<file path="src/rtl/mx_int_bd_stream.sv">
// -----------------------------------------------------------------------------
// mx_int_bd_stream
//
// Streaming FP32 -> MXINT block converter. BLOCK_SIZE binary32 elements are
// collected one per accepted beat, a shared E8M0 scale is taken from the
// largest effective exponent, then each element is quantised (one per cycle)
// to an ELEM_WIDTH-bit two's-complement integer in 1.(ELEM_WIDTH-2) fixed
// point with round-half-to-even and symmetric saturation. The finished block
// is presented on a single output beat.
//
// Handshake: a beat transfers on any rising edge where valid && ready are
// both high. The producer holds valid and data stable until that edge; ready
// and valid are decoded from registered state only, so neither side has a
// combinational path from the other's signal.
//
// Ports:
//   i_clk        clock, rising edge
//   i_rst        asynchronous active-high reset
//   i_in_valid   upstream element valid
//   i_float32    binary32 element
//   o_in_ready   converter is filling and can accept an element
//   o_out_valid  MX block valid
//   i_out_ready  downstream accepts the block
//   o_scale      shared scale; 8'hFF marks a NaN/Inf block
//   o_elements   element k at [k*ELEM_WIDTH +: ELEM_WIDTH]
//   o_sat        at least one element of the block saturated
// -----------------------------------------------------------------------------
module mx_int_bd_stream #(
    parameter int BLOCK_SIZE = 32,
    parameter int ELEM_WIDTH = 8
) (
    input  logic                             i_clk,
    input  logic                             i_rst,
    input  logic                             i_in_valid,
    input  logic [31:0]                      i_float32,
    output logic                             o_in_ready,
    output logic                             o_out_valid,
    input  logic                             i_out_ready,
    output logic [7:0]                       o_scale,
    output logic [BLOCK_SIZE*ELEM_WIDTH-1:0] o_elements,
    output logic                             o_sat
);

    localparam int CW   = $clog2(BLOCK_SIZE);
    localparam int QMAX = (1 << (ELEM_WIDTH - 1)) - 1;

    typedef enum logic [1:0] {
        S_FILL    = 2'd0,
        S_CONVERT = 2'd1,
        S_OUTPUT  = 2'd2
    } state_t;

    state_t state, state_nxt;

    logic [31:0]                      buffer [BLOCK_SIZE];
    logic [CW-1:0]                    fill_cnt;
    logic [CW-1:0]                    conv_cnt;
    logic [7:0]                       max_exp;
    logic                             nan_q;
    logic                             sat_q;
    logic [BLOCK_SIZE*ELEM_WIDTH-1:0] elements_q;

    logic in_fire;
    logic last_fill;
    logic last_conv;

    assign in_fire   = i_in_valid && (state == S_FILL);
    assign last_fill = (fill_cnt == CW'(BLOCK_SIZE - 1));
    assign last_conv = (conv_cnt == CW'(BLOCK_SIZE - 1));

    // Incoming element: effective exponent feeds the running block maximum.
    logic [7:0] in_exp;
    logic [7:0] in_eeff;
    assign in_exp  = i_float32[30:23];
    assign in_eeff = (in_exp == 8'd0) ? 8'd1 : in_exp;

    // Element under conversion.
    logic [31:0]           cv_word;
    logic [7:0]            cv_exp;
    logic [7:0]            cv_eeff;
    logic [23:0]           cv_sig;
    logic [8:0]            cv_shift;
    logic [48:0]           cv_ext;
    logic [23:0]           cv_q_raw;
    logic                  cv_guard;
    logic                  cv_sticky;
    logic [24:0]           cv_q_rnd;
    logic                  cv_sat;
    logic [ELEM_WIDTH-1:0] cv_mag;
    logic [ELEM_WIDTH-1:0] cv_elem;

    assign cv_word  = buffer[conv_cnt];
    assign cv_exp   = cv_word[30:23];
    assign cv_eeff  = (cv_exp == 8'd0) ? 8'd1 : cv_exp;
    assign cv_sig   = {cv_exp != 8'd0, cv_word[22:0]};
    // max_exp >= cv_eeff for every element of the block, so no underflow.
    assign cv_shift = {1'b0, max_exp - cv_eeff} + 9'(25 - ELEM_WIDTH);
    // Appending 25 zero bits keeps guard and sticky in view for any shift;
    // shifts beyond 25 drive both the integer part and the guard to zero.
    assign cv_ext    = {cv_sig, 25'd0} >> cv_shift;
    assign cv_q_raw  = cv_ext[48:25];
    assign cv_guard  = cv_ext[24];
    assign cv_sticky = |cv_ext[23:0];
    assign cv_q_rnd  = {1'b0, cv_q_raw} + {24'd0, cv_guard & (cv_sticky | cv_q_raw[0])};
    assign cv_sat    = (cv_q_rnd > 25'(QMAX));
    assign cv_mag    = cv_sat ? ELEM_WIDTH'(QMAX) : cv_q_rnd[ELEM_WIDTH-1:0];
    // Negative zero stays zero; the range is symmetric so -2^(W-1) never appears.
    assign cv_elem   = (cv_word[31] && (cv_mag != '0)) ? (-cv_mag) : cv_mag;

    // State register.
    always_ff @(posedge i_clk or posedge i_rst) begin
        if (i_rst) begin
            state <= S_FILL;
        end else begin
            state <= state_nxt;
        end
    end

    // Next-state decode.
    always_comb begin
        state_nxt = state;
        case (state)
            S_FILL:    if (i_in_valid && last_fill) state_nxt = S_CONVERT;
            S_CONVERT: if (last_conv)               state_nxt = S_OUTPUT;
            S_OUTPUT:  if (i_out_ready)             state_nxt = S_FILL;
            default:                                state_nxt = S_FILL;
        endcase
    end

    // Element storage needs no reset: a discarded partial block is simply
    // overwritten by the next fill.
    always_ff @(posedge i_clk) begin
        if (in_fire) begin
            buffer[fill_cnt] <= i_float32;
        end
    end

    always_ff @(posedge i_clk or posedge i_rst) begin
        if (i_rst) begin
            fill_cnt   <= '0;
            conv_cnt   <= '0;
            max_exp    <= 8'd0;
            nan_q      <= 1'b0;
            sat_q      <= 1'b0;
            elements_q <= '0;
        end else begin
            case (state)
                S_FILL: begin
                    if (in_fire) begin
                        fill_cnt <= last_fill ? '0 : fill_cnt + 1'b1;
                        if (in_eeff > max_exp) max_exp <= in_eeff;
                        if (in_exp == 8'hFF)   nan_q   <= 1'b1;
                    end
                end
                S_CONVERT: begin
                    elements_q[int'(conv_cnt)*ELEM_WIDTH +: ELEM_WIDTH] <=
                        nan_q ? '0 : cv_elem;
                    if (!nan_q && cv_sat) sat_q <= 1'b1;
                    conv_cnt <= last_conv ? '0 : conv_cnt + 1'b1;
                end
                S_OUTPUT: begin
                    // Block-level summaries restart once the block is taken.
                    if (i_out_ready) begin
                        max_exp <= 8'd0;
                        nan_q   <= 1'b0;
                        sat_q   <= 1'b0;
                    end
                end
                default: ;
            endcase
        end
    end

    assign o_in_ready  = (state == S_FILL);
    assign o_out_valid = (state == S_OUTPUT);
    assign o_scale     = nan_q ? 8'hFF : max_exp;
    assign o_elements  = elements_q;
    assign o_sat       = sat_q;

endmodule

</file>
<file path="config.mk">
export PLATFORM = ihp-sg13g2
export DESIGN_NAME = mx_int_bd_stream
export DESIGN_NICKNAME = d
export VERILOG_FILES = /design/src/rtl/mx_int_bd_stream.sv
export SDC_FILE = /design/constraint.sdc
export NUM_CORES = 2
export LEC_CHECK = 0
export ABC_AREA = 1
export BUFFER_PORTS_ARGS = -buffer_cell sg13g2_buf_2
export CORE_MARGIN = 20
export CORE_UTILIZATION = 50
export CTS_BUF_LIST = sg13g2_buf_4 sg13g2_buf_8 sg13g2_buf_16
export DETAILED_ROUTE_END_ITERATION = 8
export GPL_ROUTABILITY_DRIVEN = 0
export GPL_TIMING_DRIVEN = 0
export PLACE_DENSITY_LB_ADDON = 0.12
export SLEW_MARGIN = 25
export SYNTH_ARGS = -nofsm -noshare
export SYNTH_HDL_FRONTEND = slang
export SYNTH_SLANG_ARGS = --single-unit
</file>
<file path="constraint.sdc">
create_clock -name i_clk -period 7.3 [get_ports i_clk]
set_input_delay 1.095 -clock i_clk [delete_from_list [all_inputs] [get_ports i_clk]]
set_output_delay 1.095 -clock i_clk [all_outputs]
set_load 0.03 [all_outputs]
</file>
-- After elaboration in Yosys (flattened, before gate mapping)
Memories as Yosys holds them, arrays and structs flattened.
Cells that the tools add are included.
- register bits: 278
- memory bits (writable): 1024
- input bits: 36
- logic and storage cells: 77
- memories kept: 1
- $add $sub $neg: 7
- magnitude comparators: 2
- equality and inequality tests: 12
- shifts and indexed selects: 3
- multiplexer cells: 25
- bitwise logic cells: 2
- reduce and logical (&&, ||, !) cells: 18
- memory list (memory ; words ; bits a word ; rd ports ; clocked after Yosys merged registers in ; wr ports ; line ; source):
    buffer ; 32 ; 32 ; 1 ; 0 ; 1 ; 55 ; logic [31:0] buffer [BLOCK_SIZE];
- operators with widths (kind ; count):
    bitwise mux 256 bit ; 1
    variable shift 8 x 33 -> 256 bit (first input constant) ; 1
    variable part select 8 x 33 -> 256 bit ; 1
    two-way mux 8 bit ; 9
    >> shifter 49 x 9 -> 49 bit ; 1
    negation 8 -> 33 bit ; 1
    adder 24 x 1 -> 25 bit ; 1
    greater-than comparator 25 x 7 -> 1 bit (second input constant) ; 1
    OR reduction 24 bit ; 1
    logical NOT 8 bit ; 2
    one-hot mux 8 bit (2 select lines) ; 1
    nonzero test 8 bit ; 2
    adder 5 x 1 -> 5 bit (second input constant) ; 2
    == test 5 bit (second input constant) ; 2
    two-way mux 5 bit ; 2
    != test 2 x 1 -> 1 bit (second input constant) ; 5
    adder 8 x 5 -> 9 bit (second input constant) ; 1
    == test 8 bit (second input constant) ; 1
    greater-than comparator 8 bit ; 1
    negation 8 bit ; 1
    AND reduction 4 bit ; 2
    subtractor 8 bit ; 1
    two-way mux 1 bit ; 6
    two-way mux 2 bit ; 3
    other kinds (13) ; 20

-- Logic depth before layout (Yosys ltp)
An unclocked memory read counts as a cell.
- depth in word-level cells: 18
- mapped depth: 57
- mapped depth without buffers: 51

-- Least setup slack after synthesis
OpenSTA, ideal clock, no wires.
- path type: register to register
- start point: register conv_cnt[1]
- end point: register elements_q[107], in the netlist o_elements[107]
- library setup time: 0.125 ns
- arrival time: 3.718 ns
- slack: 3.457 ns
- stages on the path, launching flop included: 54
- path buffers: 10
- period minus slack after synthesis: 3.843 ns
- cells stage by stage: dfrbpq_1 buf_8 nand2_2 buf_8 inv_4 buf_16 buf_16 nand2_1 nand4_1 nand2_1 nand3_1 nand2_2 nand2_1 nor2_2 nand2_2 nand2_2 nand2_2 nand2_2 [... 18 more ...] nand2_2 nor2_2 inv_4 nand2_2 inv_2 nand3_1 buf_2 nor3_2 nand3_1 buf_4 nand2_2 nor2b_1 nor2_1 nor3_2 buf_4 inv_4 buf_8 a21oi_1
- longest elaborated chain between the ends: 18
- elaborated cells on any way between the ends: 22
- ends and longest elaborated chain (element ; line ; source):
    start, declared ; 57 ; logic [CW-1:0] conv_cnt;
    start signal, assigned ; 159 ; conv_cnt <= last_conv ? '0 : conv_cnt + 1'b1;
    branches (longest 17 deep; another with memory (32 x 32 bit)) ; n/a ;
    bitwise mux 256 bit * ; 156 ; elements_q[int'(conv_cnt)*ELEM_WIDTH +: ELEM_WIDTH] <=
    end signal, assigned by index ; 156 ;
    end, declared ; 61 ; logic [BLOCK_SIZE*ELEM_WIDTH-1:0] elements_q;
Every way passes the cells marked *.
A chain may end at the register's enable or synchronous reset.

-- Worst setup path after layout
- start point: register conv_cnt[1]
- end point: register elements_q[34], in the netlist o_elements[34]
Same word-level chain as after synthesis.

==> flow_summary.ini <==
[yosys]
synth-xor-area-share_pct = 0.230
yosys_warnings = 1
synthMuxAreaShare_pct = 1.20
synth_cell_types = 36
synth_simple_gate_area_share_pct = 18.0
synth_comb_area_leader = simple AND/OR/NAND/NOR gates
postSynthAreaPerCell_um2 = 17.0
synthCells = 6335
ys.flop_type = dfrbpq_1
netlist_area_um2 = 107000
synth-compound-area-share_pct = 15.4
ys_seq_area_share_pct = 59.4
synth_seq_cells = 1302

[worst_hold_path]
holdPathStages = 2
hp-class = flop to flop
hp-start = o_elements[192]$_DFFE_PP0P_
holdPathEnd = o_elements[192]$_DFFE_PP0P_

[sta]
slew-limit-headroom_pct = 75.3
whs_ns = 0.285
finalMaxSlewViolations = 0
layout_min_cycle_time_ns = 7.04
post-route-period-util_pct = 96.4
finalClockSkew_ns = 0.0189
tightest_slew_ns = 0.618
drv_fanout = 1
finalSetupTns_ns = 0
rsz0062_at_grt = no
hold_viol_final = 0
fmax_ghz = 0.142
setup_viol = 0

[detailed_routing]
avgRoutedWirePerCell_um = 43.6
viasPerCell = 6.74
drtAntennaViolNets = 0
wirelength_mm = 370
metal2_length_mm = 156
vias = 57200
drc = 0
drtIter0Drc = 6138
wl_metal4_mm = 40.2
dr.pass1.iters = 5
wl_metal3_mm = 170

[worst_setup_path]
arrival_ns = 7.34
critical_path_peak_fanout = 8
cp.required_ns = 7.60
cp_slowest_cell = buf_2
max_stage_delay_ns = 0.26
path_buf_inv = 26
worstSetupEndpointType = flop
rr_endpoint = o_elements[34]$_DFFE_PP0P_
critPathTopFamily = buffers and inverters
crit_path_start_kind = flop
r2r-start = conv_cnt[1]$_DFFE_PP0P_
rrSetupSlack_ns = 0.26
reg2regPathDepth = 52
path_common_cell = buf_2
path_class = flop to flop

[power_and_ir_drop]
ir_worst_vdd_v = 0.0187
clockPowerShare_pct = 22.4
seq_power_share_pct = 47.7
power_leakage_nw = 5780
p_int_mw = 20.1
pwr-share-comb_pct = 29.9
p_sw_mw = 9.12
power_density_nw_per_um2 = 222
swShare_pct = 31.2

[floorplan]
start_util_pct = 50.7
num_rows = 121
die_w_um = 503
n_tap_cell = 0
core_um2 = 212000
die_y_um = 503
fp.dieArea_um2 = 253000
io_pins = 303

[job]
maxCapViolations = 0

[layout]
final_common_cell = nand2_1
syn_to_final_growth_pct = 22.7
antenna_cells = 0
drive_above_1_share_pct = 8.51
fillers = 10900
num-nets-final = 8519
final_cell_mix = 1616 x nand2_1, 1302 x dfrbpq_1, 1087 x o21ai_1, 1073 x buf_1, 1024 x tiehi

[clock_network]
clkLatencyLatePin_ns = 0.43
cts_tree = built
clkSinkCount = 1302
numCtsBuffers = 212
clk_pin_slew_ns = 0.02
cts_buffer_depth = 4
clockRootBuffer = buf_16
htreeDepth = 5

[global_routing]
grt_pass1_wl_mm = 499
antenna_found_initial = 1
grt_max_degree = 17
grt_use_total_pct = 18.2
grt_remaining_overflow = 0
grt_pass1_vias = 53800

[placed_design]
dp_hpwl_mm = 290
port_buffers = 300

[outcome]
failed_checks = max-fanout violations
outcome = complete, but fails checks
cells by family after synthesis:
kind of cell,count (synthesis)
buffers and inverters,722
and+or+nand+nor,2472
DFF,1302
muxes,71
other,1
xor gates and xnor gates,17
AOI/OAI and AO/OA,1750
worst max path at each step:
stage                                  startpoint                           to  depth (start not counted)
after floorplan                             i_rst      conv_cnt[0]$_DFFE_PP0P_                          1
after global placement                      i_rst    o_elements[6]$_DFFE_PP0P_                          2
after detailed placement  conv_cnt[1]$_DFFE_PP0P_  o_elements[228]$_DFFE_PP0P_                         53
after CTS                 conv_cnt[1]$_DFFE_PP0P_   o_elements[52]$_DFFE_PP0P_                         53
after global routing      conv_cnt[1]$_DFFE_PP0P_   o_elements[34]$_DFFE_PP0P_                         54
final                     conv_cnt[1]$_DFFE_PP0P_   o_elements[34]$_DFFE_PP0P_                         52
through the flow:
| stage | cell area [um^2] | power, mW | utilization, % | instances | setup slack (ns) |
|---|---|---|---|---|---|
| after floorplan | 115000 | 18.7 | - | 7358 | 1.30 |
| after global placement | 118000 | 21.6 | 55.5 | 7658 | -0.594 |
| after detailed placement | 122000 | 22.3 | 57.6 | 8268 | -0.664 |
| after CTS | 132000 | 28.8 | 62.2 | 8484 | 0.0805 |
| after global routing | 132000 | 30.2 | 62.2 | 8485 | 0.00927 |
| final | 132000 | 29.2 | 62.2 | 8485 | 0.264 |
worst register-to-register path, delay by kind of cell (launching register included):
| kind | cells | stage delay (ns) |
|---|---|---|
| and+or+nand+nor | 21 | 1.61 |
| AOI/OAI and AO/OA | 4 | 0.48 |
| buffers and inverters | 26 | 4.49 |
| DFF | 1 | 0.19 |
| muxes | 1 | 0.15 |
synthesized netlist by cell type, types with 44 or more instances:
cell | n | area, um^2
mux2_1 | 71 | 1290
a22oi_1 | 222 | 2410
a221oi_1 | 50 | 726
nor3_1 | 44 | 399
o21ai_1 | 1087 | 9860
dfrbpq_1 | 1302 | 63800
nand2_1 | 1616 | 11700
a21oi_1 | 384 | 3480
buf_1 | 507 | 3680
nor2_1 | 227 | 1650
nand3_1 | 370 | 3360
nand4_1 | 56 | 610
nor2b_1 | 89 | 807
inv_1 | 103 | 561
registers in the layout, indices dropped and copies added, names as in the netlist:
name / flops
fill_cnt: 5
max_exp: 8
o_sat: 1
buffer: 1024
o_elements: 256
nan_q: 1
state: 2
conv_cnt: 5
per-layer routing:
| metal | vias up | part of all wire, % | global-route usage, % |
|---|---|---|---|
| Metal5 | - | 1.3 | 0.413 |
| Metal1 | 25800 | - | - |
| Metal2 | 27400 | 42 | 39.8 |
| Metal4 | 268 | 11 | 3.14 |
| Metal3 | 3722 | 46 | 30.6 |
power groups by stage:
stage               combinational, mW  clock (mW)  sequential, mW
floorplan                        4.87           0            13.9
global placement                 7.65           0            13.9
detailed placement               8.40           0            13.9
CTS                              8.46        6.48            13.9
global route                     9.37        6.74            14.0
finish                           8.74        6.56            13.9
repair_timing:
| action | in CTS | in global routing |
|---|---|---|
| setup buffers | 0 | 1 |
| hold buffers | 0 | 0 |
| pin swaps | 0 | 1 |
| gates resized for setup | 22 | 22 |
| endpoints found under the hold margin | 0 | 0 |
| endpoints found under the setup margin | 191 | 117 |
area by class of cell:
| class | instances | area (um^2) | area share, % |
|---|---|---|---|
| Buffer | 606 | 5480 | 4.15 |
| Clock buffer | 215 | 9750 | 7.40 |
| Clock inverter | 1 | 7.26 | 0.00551 |
| Inverter | 116 | 684 | 0.519 |
| Multi-Input combinational cell | 4310 | 37400 | 28.4 |
| Sequential cell | 1302 | 63800 | 48.4 |
| Tie cell | 1024 | 7430 | 5.64 |
| Timing Repair Buffer | 911 | 7240 | 5.49 |
(Power assumes the default switching activity.)
